--- src/rtl/instr_decoder_pipe.sv ---
// Instruction register plus decoder for the 8-bit microprocessor, with
// stall/flush/valid handling and saturating instruction and watch counters.
module instr_decoder_pipe #(
  parameter int         CNT_W      = 16,
  parameter logic [7:0] WATCH_OP   = 8'hC8,
  parameter logic [7:0] WATCH_MASK = 8'hFF
) (
  input  logic             clk,
  input  logic             sync_reset,
  input  logic [7:0]       next_instr,
  input  logic             stall,
  input  logic             flush,
  input  logic             cnt_clr,
  output logic [7:0]       ir,
  output logic             valid,
  output logic [3:0]       ir_nibble,
  output logic [3:0]       source_sel,
  output logic [8:0]       reg_en,
  output logic             i_sel,
  output logic             x_sel,
  output logic             y_sel,
  output logic             jmp,
  output logic             jmp_nz,
  output logic             watch_hit,
  output logic [CNT_W-1:0] instr_count,
  output logic [CNT_W-1:0] watch_count
);

  localparam logic [CNT_W-1:0] CNT_ONE = 1;
  localparam logic [CNT_W-1:0] CNT_MAX = '1;

  logic [7:0]       ir_q, ir_d;
  logic             valid_q, valid_d;
  logic [CNT_W-1:0] instr_count_q, instr_count_d;
  logic [CNT_W-1:0] watch_count_q, watch_count_d;

  logic       exec, hit;
  logic       is_li, is_mov, is_alu;
  logic [2:0] dst, src;
  logic [8:0] raw_en;

  assign exec   = valid_q & ~stall & ~sync_reset;
  assign is_li  = ~ir_q[7];
  assign is_mov = (ir_q[7:6] == 2'b10);
  assign is_alu = (ir_q[7:5] == 3'b110);
  assign dst    = is_li ? ir_q[6:4] : ir_q[5:3];
  assign src    = ir_q[2:0];
  assign hit    = exec & ((ir_q & WATCH_MASK) == (WATCH_OP & WATCH_MASK));

  always_comb begin
    raw_en = 9'h000;
    if (is_li || is_mov) begin
      case (dst)
        3'd0: raw_en[0] = 1'b1;
        3'd1: raw_en[1] = 1'b1;
        3'd2: raw_en[2] = 1'b1;
        3'd3: raw_en[3] = 1'b1;
        3'd4: raw_en[8] = 1'b1;
        3'd5: raw_en[5] = 1'b1;
        3'd6: raw_en[6] = 1'b1;
        default: begin
          // A dm write post-increments i
          raw_en[7] = 1'b1;
          raw_en[6] = 1'b1;
        end
      endcase
    end
    if (is_mov && (src == 3'd7)) raw_en[6] = 1'b1;
    if (is_alu) raw_en[4] = 1'b1;
  end

  always_comb begin
    if (sync_reset)                     source_sel = 4'd10;
    else if (is_li)                     source_sel = 4'd8;
    else if (is_mov && (src == 3'd4))   source_sel = 4'd4;
    else if (is_mov && (dst == src))    source_sel = 4'd9;
    else                                source_sel = {1'b0, src};
  end

  always_comb begin
    ir_d    = ir_q;
    valid_d = valid_q;
    if (flush) begin
      ir_d    = next_instr;
      valid_d = 1'b0;
    end else if (!stall) begin
      ir_d    = next_instr;
      valid_d = 1'b1;
    end
  end

  // A clear coinciding with an executing instruction wins; that one is not counted
  always_comb begin
    instr_count_d = instr_count_q;
    watch_count_d = watch_count_q;
    if (cnt_clr) begin
      instr_count_d = '0;
      watch_count_d = '0;
    end else begin
      if (exec && (instr_count_q != CNT_MAX)) instr_count_d = instr_count_q + CNT_ONE;
      if (hit && (watch_count_q != CNT_MAX))  watch_count_d = watch_count_q + CNT_ONE;
    end
  end

  always_ff @(posedge clk) begin
    if (sync_reset) begin
      ir_q          <= 8'h00;
      valid_q       <= 1'b0;
      instr_count_q <= '0;
      watch_count_q <= '0;
    end else begin
      ir_q          <= ir_d;
      valid_q       <= valid_d;
      instr_count_q <= instr_count_d;
      watch_count_q <= watch_count_d;
    end
  end

  assign ir          = ir_q;
  assign valid       = valid_q;
  assign ir_nibble   = ir_q[3:0];
  assign reg_en      = sync_reset ? 9'h1FF : (exec ? raw_en : 9'h000);
  assign i_sel       = ~sync_reset & ~((is_li || is_mov) && (dst == 3'd6));
  assign x_sel       = ~sync_reset & is_alu & ir_q[4];
  assign y_sel       = ~sync_reset & is_alu & ir_q[3];
  assign jmp         = exec & (ir_q[7:4] == 4'hE);
  assign jmp_nz      = exec & (ir_q[7:4] == 4'hF);
  assign watch_hit   = hit;
  assign instr_count = instr_count_q;
  assign watch_count = watch_count_q;

endmodule

--- config.mk ---
export PLATFORM = ihp-sg13g2
export DESIGN_NAME = instr_decoder_pipe
export DESIGN_NICKNAME = d
export VERILOG_FILES = /design/src/rtl/instr_decoder_pipe.sv
export SDC_FILE = /design/constraint.sdc
export NUM_CORES = 1
export LEC_CHECK = 0
export BUFFER_PORTS_ARGS = -buffer_cell sg13g2_buf_2
export CAP_MARGIN = 20
export CORE_MARGIN = 30
export CORE_UTILIZATION = 59
export CTS_BUF_LIST = sg13g2_buf_8
export DETAILED_ROUTE_END_ITERATION = 10
export PLACE_DENSITY = 0.89
export SYNTH_ARGS = -nofsm -noshare
export SYNTH_HDL_FRONTEND = slang
export SYNTH_SLANG_ARGS = --single-unit
export TNS_END_PERCENT = 50
--- constraint.sdc ---
create_clock -name clk -period 3.6 [get_ports clk]
set_clock_uncertainty 0.15 [all_clocks]
set_input_delay 0.18 -clock clk [delete_from_list [all_inputs] [get_ports clk]]
set_output_delay 0.18 -clock clk [all_outputs]
set_load 0.1 [all_outputs]
==> results.sh, run 1 <==
export IMPL_status="complete, no violations"
export IMPL_maxCapViolCount=0
export IMPL_layout_drive_gt1_share_pct=21.0
export IMPL_seqPwrFrac_pct=59.5
export IMPL_hp_class="in2reg"
export IMPL_vias=2329
export IMPL_root_buffer="buf_8"
export IMPL_finalPower_w=0.00106
export IMPL_drc=0
export IMPL_combinationalPowerShare_pct=10.6
export IMPL_cts_inserted_buffers=9
export IMPL_internal_power_w=0.000838
export IMPL_ctsLongestPathBuffers=2
export IMPL_io_pins=77
export IMPL_critPathLaunchType="flop"
export IMPL_area_growth_pct=26.9
export IMPL_drt_metal2_wl_um=5790
export IMPL_cp_slowest_cell="dfrbpq_1"
export IMPL_clock_sinks=41
export IMPL_p_switching_w=0.000219
export IMPL_slew_headroom_pct=82.6
export IMPL_ys_top_cells_by_area="dfrbpq_1 45%, nand2_1 5.6%, a21oi_1 5.3%"
export IMPL_slew_violations=0
export IMPL_drv_fanout=0
export IMPL_num_rows=22
export IMPL_ys_ff_latch=41
export IMPL_postCtsSetupBuffers=0
export IMPL_hold_viol=0
export IMPL_die_x_um=147
export IMPL_rsz0062_at_grt="no"
export IMPL_pwr_density_cell_nw_per_um2=188
export IMPL_yosysSeqAreaShare_pct=45.4
export IMPL_syn_avg_cell_area_um2=15.3
export IMPL_die_h_um=147
export IMPL_wl_um=10200
export IMPL_switching_share_pct=20.7
export IMPL_post_route_util_pct=78.6
export IMPL_grt_max_degree=9
export IMPL_io_buffers=76
export IMPL_dpl_hpwl_um=8310
export IMPL_cts_resized=0
export IMPL_gp_congestion=0.523
export IMPL_synth_top_flop_cell="dfrbpq_1"
export IMPL_cts_hold_buf=1
export IMPL_p_clk_share_pct=29.9
export IMPL_core_area_um2=7150
export IMPL_layout_common_cells="76 x buf_2, 41 x dfrbpq_1, 41 x tiehi"
export IMPL_finalCriticalPeriod_ns=1.85
export IMPL_clkTransAtPathRegs_ns=0.03
export IMPL_dr_pass1_iters=5
export IMPL_startpoint="ir[7]$_SDFFE_PP0P_"
export IMPL_antenna_found_initial=0
export IMPL_cts_tree="done"
export IMPL_slowest_delay_ns=0.24
export IMPL_initial_core_util_pct=62.0
export IMPL_holdCritStartpoint="sync_reset"
export IMPL_final_nets=428
export IMPL_setup_tns_ns=0
export IMPL_setup_violations=0
export IMPL_ant_nets=0
export IMPL_htreeDepth=3
export IMPL_period_share_pct=51.5
export IMPL_critPathRequiredTime_ns=3.27
export IMPL_drt_iter0_drc=153
export IMPL_p_leak_nw=123
export IMPL_arrival_ns=1.52
export IMPL_tapCellCount=0
export IMPL_metal4_length_um=201
export IMPL_path_class="reg2out"
export IMPL_synthesis_area_um2=4430
export IMPL_insertion_delay_ns=0.17
export IMPL_grt_pass1_vias=2335
export IMPL_die_area_um2=21500
export IMPL_placed_area_um2=5350
export IMPL_synth_cell_types=32
export IMPL_grt_use_total_pct=6.47
export IMPL_dr_wl_metal3_um=4190
export IMPL_synth_top_area_share_pct=45.4
export IMPL_fin_area_um2=5620
export IMPL_avgViaCountPerCell=5.55
export IMPL_critical_path_max_fanout=8
export IMPL_wl_per_cell_um=24.2
export IMPL_synthCells=289
export IMPL_final_common_cell="buf_2"
export IMPL_timing_fmax_mhz=539
export IMPL_worst_slew_pin_slew_ns=0.437
export IMPL_crit_path_end_kind="output pin"
export IMPL_peakVddDrop_v=0.00191
export IMPL_grt_ovfl_total=0
export IMPL_reg2reg_from="ir[7]$_SDFFE_PP0P_"
export IMPL_yosys_warnings=1
export IMPL_worstPathCellList="buf_1 -> mux2_1 -> xnor2_1 -> and3_1 -> o21ai_1 -> and4_1 -> buf_2"
export IMPL_grt_pass1_wl_um=15600
export IMPL_antenna_cells=0
export IMPL_synth_top_area_cell="dfrbpq_1"
worst paths after layout:
path,cells after the start,slack (ns),end
worst max-delay path,7,1.75,source_sel[2]
worst min-delay path,2,0.02,ir[7]$_SDFFE_PP0P_
worst max register to register,7,1.88,watch_count[10]$_SDFFE_PP0P_
worst min register to register,2,0.17,instr_count[5]$_SDFFE_PP0P_
flip-flops by register name, summed over array words and instances (netlist names):
register and flops:
instr_count 16, watch_count 16, ir 8, valid 1
cell type report:
type,count,area (um2)
multi-input cells,218,2180
fillers,327,1530
tie cells,41,298
clock buffers,9,212
flip-flops and latches,41,2010
repair buffers,89,793
clock inverters,7,38.1
inverters,15,94.3
per-layer routing:
layer / GRT usage, % / share of wire, % / up-vias
Metal5: 0 / 0 / -
Metal4: 0 / 2.0 / 0
Metal3: 9.46 / 41 / 43
Metal2: 17.3 / 57 / 1045
Metal1: - / - / 1241
synthesized netlist by cell type, types with 7 or more instances:
cell,instances
dfrbpq_1,41
nand2_1,34
nor2_1,29
a21oi_1,26
nor3_1,16
inv_1,14
and2_1,13
and4_1,11
buf_1,11
xnor2_1,11
nor2b_1,10
a21o_1,9
nand4_1,9
and3_1,8
o21ai_1,7
kinds of logic (layout without fill, tap and decap cells):
group                     count (synthesis)  in the layout  share of synthesized area, %
muxes                                     4              4                          1.64
xor gates and xnor gates                 14             14                          4.59
other                                     1             41                         0.164
buffers and inverters                    29            120                          5.33
AOI/OAI and AO/OA                        44             44                          9.92
and+or+nand+nor                         156            156                          33.0
DFF                                      41             41                          45.4
through the flow:
stage | cells | hold slack (ns) | worst slack, ns
3_3_place_gp | 403 | 0.151 | 1.99
2_1_floorplan | 329 | 0.0881 | 1.43
5_1_grt | 420 | 0.0286 | 1.66
4_1_cts | 420 | 0.0183 | 1.75
6_report | 420 | 0.0234 | 1.75
3_5_place_dp | 403 | 0.157 | 1.91
power groups by stage:
stage          clock (W)  combinational [W]  sequential [W]
6_report        0.000316           0.000112        0.000629
5_1_grt         0.000338           0.000119        0.000629
4_1_cts         0.000320           0.000111        0.000628
3_5_place_dp           0           0.000111        0.000634
3_3_place_gp           0           0.000110        0.000634
2_1_floorplan          0          0.0000687        0.000653
critical path: cells and delay by family (launching register included):
family / cells / cell delay, ns
simple gates: 2 / 0.28
buf+inv: 2 / 0.40
mux: 1 / 0.24
compound gates: 1 / 0.07
xor+xnor: 1 / 0.11
flops: 1 / 0.24
No activity file was read; power rests on OpenSTA's default activity.
==> run 2, diff against run 1 <==
--- a/config.mk
+++ b/config.mk
@@ -7,11 +7,12 @@
 export LEC_CHECK = 0
 export BUFFER_PORTS_ARGS = -buffer_cell sg13g2_buf_2
 export CAP_MARGIN = 20
+export CORE_ASPECT_RATIO = 0.5
 export CORE_MARGIN = 30
-export CORE_UTILIZATION = 59
+export CORE_UTILIZATION = 54
 export CTS_BUF_LIST = sg13g2_buf_8
 export DETAILED_ROUTE_END_ITERATION = 10
-export PLACE_DENSITY = 0.89
+export PLACE_DENSITY = 0.83
 export SYNTH_ARGS = -nofsm -noshare
 export SYNTH_HDL_FRONTEND = slang
 export SYNTH_SLANG_ARGS = --single-unit
==> constraint.sdc (replaced) <==
create_clock -name clk -period 1.9 [get_ports clk]
set_clock_uncertainty 0.15 [all_clocks]
set_input_delay 0.095 -clock clk [delete_from_list [all_inputs] [get_ports clk]]
set_output_delay 0.095 -clock clk [all_outputs]
set_load 0.1 [all_outputs]
==> run 2 against run 1 <==
  * Flip-flop and latch count did not move
  * Setup slack got worse by 1.5 ns
  * Power is 90% higher
  * Worst hold slack is essentially flat
  * Global-route usage shrank 0.66 points
  * Core utilization fell by 3.8 points
  * Sequential power increased by 89%
  * Non-clock buffer count increased by 11
  * Cell area grew 2.8%
  * Critical path type unchanged
==> results.sh, run 2 (synthesis results as in run 1) <==
export IMPL_status="complete, no violations"
export IMPL_critPathLaunchType="flop"
export IMPL_combinationalPowerShare_pct=11.1
export IMPL_clkTransAtPathRegs_ns=0.03
export IMPL_grt_max_degree=9
export IMPL_final_nets=439
export IMPL_insertion_delay_ns=0.17
export IMPL_peakVddDrop_v=0.00294
export IMPL_ant_nets=0
export IMPL_cts_resized=0
export IMPL_die_h_um=124
export IMPL_drt_iter0_drc=159
export IMPL_cp_slowest_cell="buf_2"
export IMPL_setup_ws_ns=0.211
export IMPL_worst_slew_pin_slew_ns=0.425
export IMPL_io_buffers=76
export IMPL_avgViaCountPerCell=5.51
export IMPL_worstPathCellList="buf_1 -> mux2_1 -> xnor2_1 -> and3_1 -> o21ai_1 -> and4_1 -> buf_2"
export IMPL_p_clk_share_pct=29.6
export IMPL_seqPwrFrac_pct=59.2
export IMPL_num_rows=16
export IMPL_setup_tns_ns=0
export IMPL_setup_violations=0
export IMPL_antenna_cells=0
export IMPL_arrival_ns=1.44
export IMPL_grt_ovfl_total=0
export IMPL_io_pins=77
export IMPL_slowest_delay_ns=0.22
export IMPL_cts_tree="done"
export IMPL_area_growth_pct=30.5
export IMPL_hold_viol=0
export IMPL_finalCriticalPeriod_ns=1.69
export IMPL_period_share_pct=88.9
export IMPL_timing_fmax_mhz=592
export IMPL_critPathRequiredTime_ns=1.65
export IMPL_antenna_found_initial=0
export IMPL_die_area_um2=23300
export IMPL_cts_inserted_buffers=9
export IMPL_dpl_hpwl_um=8490
export IMPL_final_common_cell="buf_2"
export IMPL_maxCapViolCount=0
export IMPL_drc=0
export IMPL_grt_pass1_vias=2385
export IMPL_htreeDepth=3
export IMPL_core_area_um2=7720
export IMPL_cts_hold_buf=9
export IMPL_internal_power_w=0.00160
export IMPL_slew_headroom_pct=83.0
export IMPL_slew_violations=0
export IMPL_pwr_density_cell_nw_per_um2=348
export IMPL_hold_slack_ns=0.0235
export IMPL_postCtsSetupBuffers=0
export IMPL_place_ws_ns=0.350
export IMPL_layout_common_cells="76 x buf_2, 41 x tiehi, 40 x dfrbpq_1"
export IMPL_dr_pass1_iters=4
export IMPL_wl_per_cell_um=24.1
export IMPL_path_class="reg2out"
export IMPL_tapCellCount=0
export IMPL_gp_congestion=0.539
export IMPL_die_x_um=188
export IMPL_grt_pass1_wl_um=15700
export IMPL_crit_path_end_kind="output pin"
export IMPL_p_switching_w=0.000413
export IMPL_switching_share_pct=20.5
export IMPL_post_route_util_pct=74.8
export IMPL_root_buffer="buf_8"
export IMPL_clock_sinks=41
export IMPL_drv_fanout=0
export IMPL_critical_path_max_fanout=8
export IMPL_p_leak_nw=153
export IMPL_rsz0062_at_grt="no"
export IMPL_ctsLongestPathBuffers=2
export IMPL_hp_class="in2reg"
export IMPL_wl_um=10400
export IMPL_layout_drive_gt1_share_pct=20.9
export IMPL_initial_core_util_pct=57.3
export IMPL_grt_use_total_pct=5.81
export IMPL_vias=2376
[run 2: layout make-up]
class,instances,area [um2]
Clock inverter,7,38.1
Multi-Input combinational cell,218,2180
Sequential cell,41,2010
Clock buffer,9,212
Timing Repair Buffer,100,945
Tie cell,41,298
Fill cell,366,1940
Inverter,15,94.3
[run 2: metrics by stage]
step                      cell area, um2  instances  total power, W
after floorplan                     4720        329         0.00137
after global placement              5380        406         0.00141
after detailed placement            5380        406         0.00141
after CTS                           5780        431         0.00202
after global routing                5780        431         0.00206
final                               5780        431         0.00201
[run 2: worst max-delay path: cells and delay by family, from the launching register on]
kind | cells | cell delay (ns)
buffers and inverters | 2 | 0.37
and+or+nand+nor | 2 | 0.30
DFF | 1 | 0.20
muxes | 1 | 0.20
xor gates and xnor gates | 1 | 0.13
AOI/OAI and AO/OA | 1 | 0.08
[run 2: worst paths after layout]
| kind | start | to | slack (ns) | depth (start not counted) |
|---|---|---|---|---|
| worst min-delay path | stall | valid$_SDFFE_PP0N_ | 0.02 | 3 |
| worst min register to register | instr_count[5]$_SDFFE_PP0P_ | instr_count[5]$_SDFFE_PP0P_ | 0.18 | 2 |
| worst max register to register | ir[7]$_SDFFE_PP0P_ | watch_count[7]$_SDFFE_PP0P_ | 0.35 | 7 |
| worst max-delay path | ir[4]$_SDFFE_PP0P_ | source_sel[2] | 0.21 | 7 |
[run 2: power by group through the flow]
stage               clock network, W  logic, W  registers, W
floorplan                          0  0.000130       0.00124
global placement                   0  0.000209       0.00120
detailed placement                 0  0.000212       0.00120
CTS                         0.000606  0.000223       0.00119
global route                0.000635  0.000237       0.00119
finish                      0.000596  0.000224       0.00119
[run 2: routing by layer]
metal,GRT usage [%],wire (um),share of wire [%]
Metal2,14.8,5680,55
Metal3,9.10,4380,42
Metal4,0,313,3.0
Metal5,0,0,0
==> run 3, diff against run 2 <==
--- a/config.mk
+++ b/config.mk
@@ -5,14 +5,16 @@
 export SDC_FILE = /design/constraint.sdc
 export NUM_CORES = 1
 export LEC_CHECK = 0
-export BUFFER_PORTS_ARGS = -buffer_cell sg13g2_buf_2
 export CAP_MARGIN = 20
+export CELL_PAD_IN_SITES_DETAIL_PLACEMENT = 1
+export CELL_PAD_IN_SITES_GLOBAL_PLACEMENT = 1
 export CORE_ASPECT_RATIO = 0.5
 export CORE_MARGIN = 30
-export CORE_UTILIZATION = 54
+export CORE_UTILIZATION = 49
 export CTS_BUF_LIST = sg13g2_buf_8
 export DETAILED_ROUTE_END_ITERATION = 10
-export PLACE_DENSITY = 0.83
+export DONT_BUFFER_PORTS = 1
+export PLACE_DENSITY_LB_ADDON = 0.1
 export SYNTH_ARGS = -nofsm -noshare
 export SYNTH_HDL_FRONTEND = slang
 export SYNTH_SLANG_ARGS = --single-unit
==> run 3 against run 2 <==
  * Critical path depth down 4
  * Routed wire length rose by 18%
  * Sequential power about the same
  * Via count increased by 1.2%
  * Cell count decreased by 4.9%
  * Non-clock buffer count fell by 21
  * Count of clock-buffer cells in the layout is the same
  * Global-route usage grew 0.76 points
  * Power is 0.95% higher
  * Largest cell class unchanged
==> results.sh, run 3 (synthesis results as in run 1) <==
export IMPL_critPathLaunchType="flop"
export IMPL_grt_max_degree=19
export IMPL_hp_class="in2reg"
export IMPL_p_clk_share_pct=30.0
export IMPL_internal_power_w=0.00160
export IMPL_drc=0
export IMPL_critical_path_max_fanout=4
export IMPL_timing_fmax_mhz=557
export IMPL_ctsLongestPathBuffers=2
export IMPL_placed_area_um2=5270
export IMPL_grt_pass1_vias=2492
export IMPL_switching_share_pct=21.1
export IMPL_io_buffers=0
export IMPL_hold_viol=0
export IMPL_vias=2405
export IMPL_place_ws_ns=0.268
export IMPL_rsz0062_at_grt="no"
export IMPL_core_area_um2=8610
export IMPL_antenna_cells=0
export IMPL_slowest_delay_ns=0.68
export IMPL_die_h_um=127
export IMPL_setup_tns_ns=0
export IMPL_dr_pass1_iters=4
export IMPL_status="complete, no violations"
export IMPL_final_common_cell="buf_1"
export IMPL_startpoint="ir[2]$_SDFFE_PP0P_"
export IMPL_drt_iter0_drc=130
export IMPL_dpl_hpwl_um=9270
export IMPL_clkTransAtPathRegs_ns=0.03
export IMPL_initial_core_util_pct=51.4
export IMPL_num_rows=17
export IMPL_setup_violations=0
export IMPL_critPathRequiredTime_ns=1.65
export IMPL_root_buffer="buf_8"
export IMPL_layout_drive_gt1_share_pct=8.78
export IMPL_maxCapViolCount=0
export IMPL_peakVddDrop_v=0.00335
export IMPL_antenna_found_initial=0
export IMPL_cp_slowest_cell="buf_1"
export IMPL_hold_slack_ns=0.0112
export IMPL_drv_fanout=0
export IMPL_grt_use_total_pct=6.57
export IMPL_avgViaCountPerCell=5.87
export IMPL_finalPower_w=0.00203
export IMPL_slew_headroom_pct=65.0
export IMPL_drt_metal2_wl_um=6910
export IMPL_crit_path_end_kind="output pin"
export IMPL_fillers=583
export IMPL_area_growth_pct=28.9
export IMPL_final_nets=418
export IMPL_tapCellCount=0
export IMPL_grt_ovfl_total=0
export IMPL_ant_nets=0
export IMPL_insertion_delay_ns=0.17
export IMPL_clock_sinks=41
export IMPL_wl_um=12200
export IMPL_p_leak_nw=167
export IMPL_period_share_pct=94.5
export IMPL_htreeDepth=3
export IMPL_finalCriticalPeriod_ns=1.80
export IMPL_p_switching_w=0.000429
export IMPL_slew_violations=0
export IMPL_die_x_um=194
export IMPL_wl_per_cell_um=29.8
export IMPL_die_area_um2=24700
export IMPL_grt_pass1_wl_um=18400
export IMPL_dr_wl_metal3_um=4970
export IMPL_pwr_density_cell_nw_per_um2=356
export IMPL_seqPwrFrac_pct=58.6
export IMPL_layout_common_cells="46 x buf_1, 41 x tiehi, 40 x dfrbpq_1"
export IMPL_setup_ws_ns=0.104
export IMPL_fin_area_um2=5700
export IMPL_metal4_length_um=328
export IMPL_reg2reg_from="ir[6]$_SDFFE_PP0P_"
export IMPL_holdCritStartpoint="cnt_clr"
export IMPL_path_class="reg2out"
export IMPL_io_pins=77
export IMPL_combinationalPowerShare_pct=11.3
export IMPL_worst_slew_pin_slew_ns=0.878
export IMPL_gp_congestion=0.544
export IMPL_cts_inserted_buffers=9
export IMPL_worstPathCellList="buf_1 -> and4_1 -> buf_8"
export IMPL_cts_tree="done"
export IMPL_arrival_ns=1.55
==> run 3: cell types whose count changed in the layout (fill, tap and decap cells not counted), sizes merged <==
cell,before,now
dlygate4sd3,9,11
buf,100,77
==> run 3: power groups by stage <==
stage	Sequential, W	Combinational [W]	Clock (W)
CTS	0.00119	0.000226	0.000621
global placement	0.00120	0.000207	0
floorplan	0.00124	0.000130	0
finish	0.00119	0.000230	0.000610
global route	0.00119	0.000242	0.000654
detailed placement	0.00120	0.000210	0
==> run 3: final timing paths <==
kind	end	slack [ns]	cells after the start
max reg2reg	watch_count[7]$_SDFFE_PP0P_	0.26	6
min reg2reg	instr_count[5]$_SDFFE_PP0P_	0.17	2
min	instr_count[6]$_SDFFE_PP0P_	0.01	3
max	source_sel[2]	0.10	3
==> run 3: critical path: cells and delay by family, from the launching register on <==
kind | cells | cell delay (ns)
buffers and inverters | 2 | 0.81
and+or+nand+nor | 1 | 0.34
DFF | 1 | 0.22
==> run 3: per-stage QoR <==
step | util, % | cells
2_1_floorplan | - | 329
3_3_place_gp | 61.2 | 382
3_5_place_dp | 61.2 | 382
4_1_cts | 66.2 | 409
5_1_grt | 66.3 | 410
6_report | 66.3 | 410
==> run 3: cell type report <==
cell class                 instances  area [um2]  share of cell area [%]
multi-input combinational        218        2180                    38.2
sequential                        41        2010                    35.2
timing repair buffer              79         871                    15.3
tie                               41         298                    5.22
clock buffer                       9         212                    3.72
inverter                          15        94.3                    1.65
clock inverter                     7        38.1                   0.668
==> run 3: timing repair <==
action                                  CTS  global route
gates resized for setup                   0             1
endpoints found under the setup margin    0             1
setup buffers                             0             0
hold buffers                             11             0
endpoints found under the hold margin    10             0
==> run 3: routing by layer <==
metal	share of wire, %	track usage, %
Metal3	41	9.68
Metal4	2.7	0
Metal5	0	0
Metal2	57	17.7
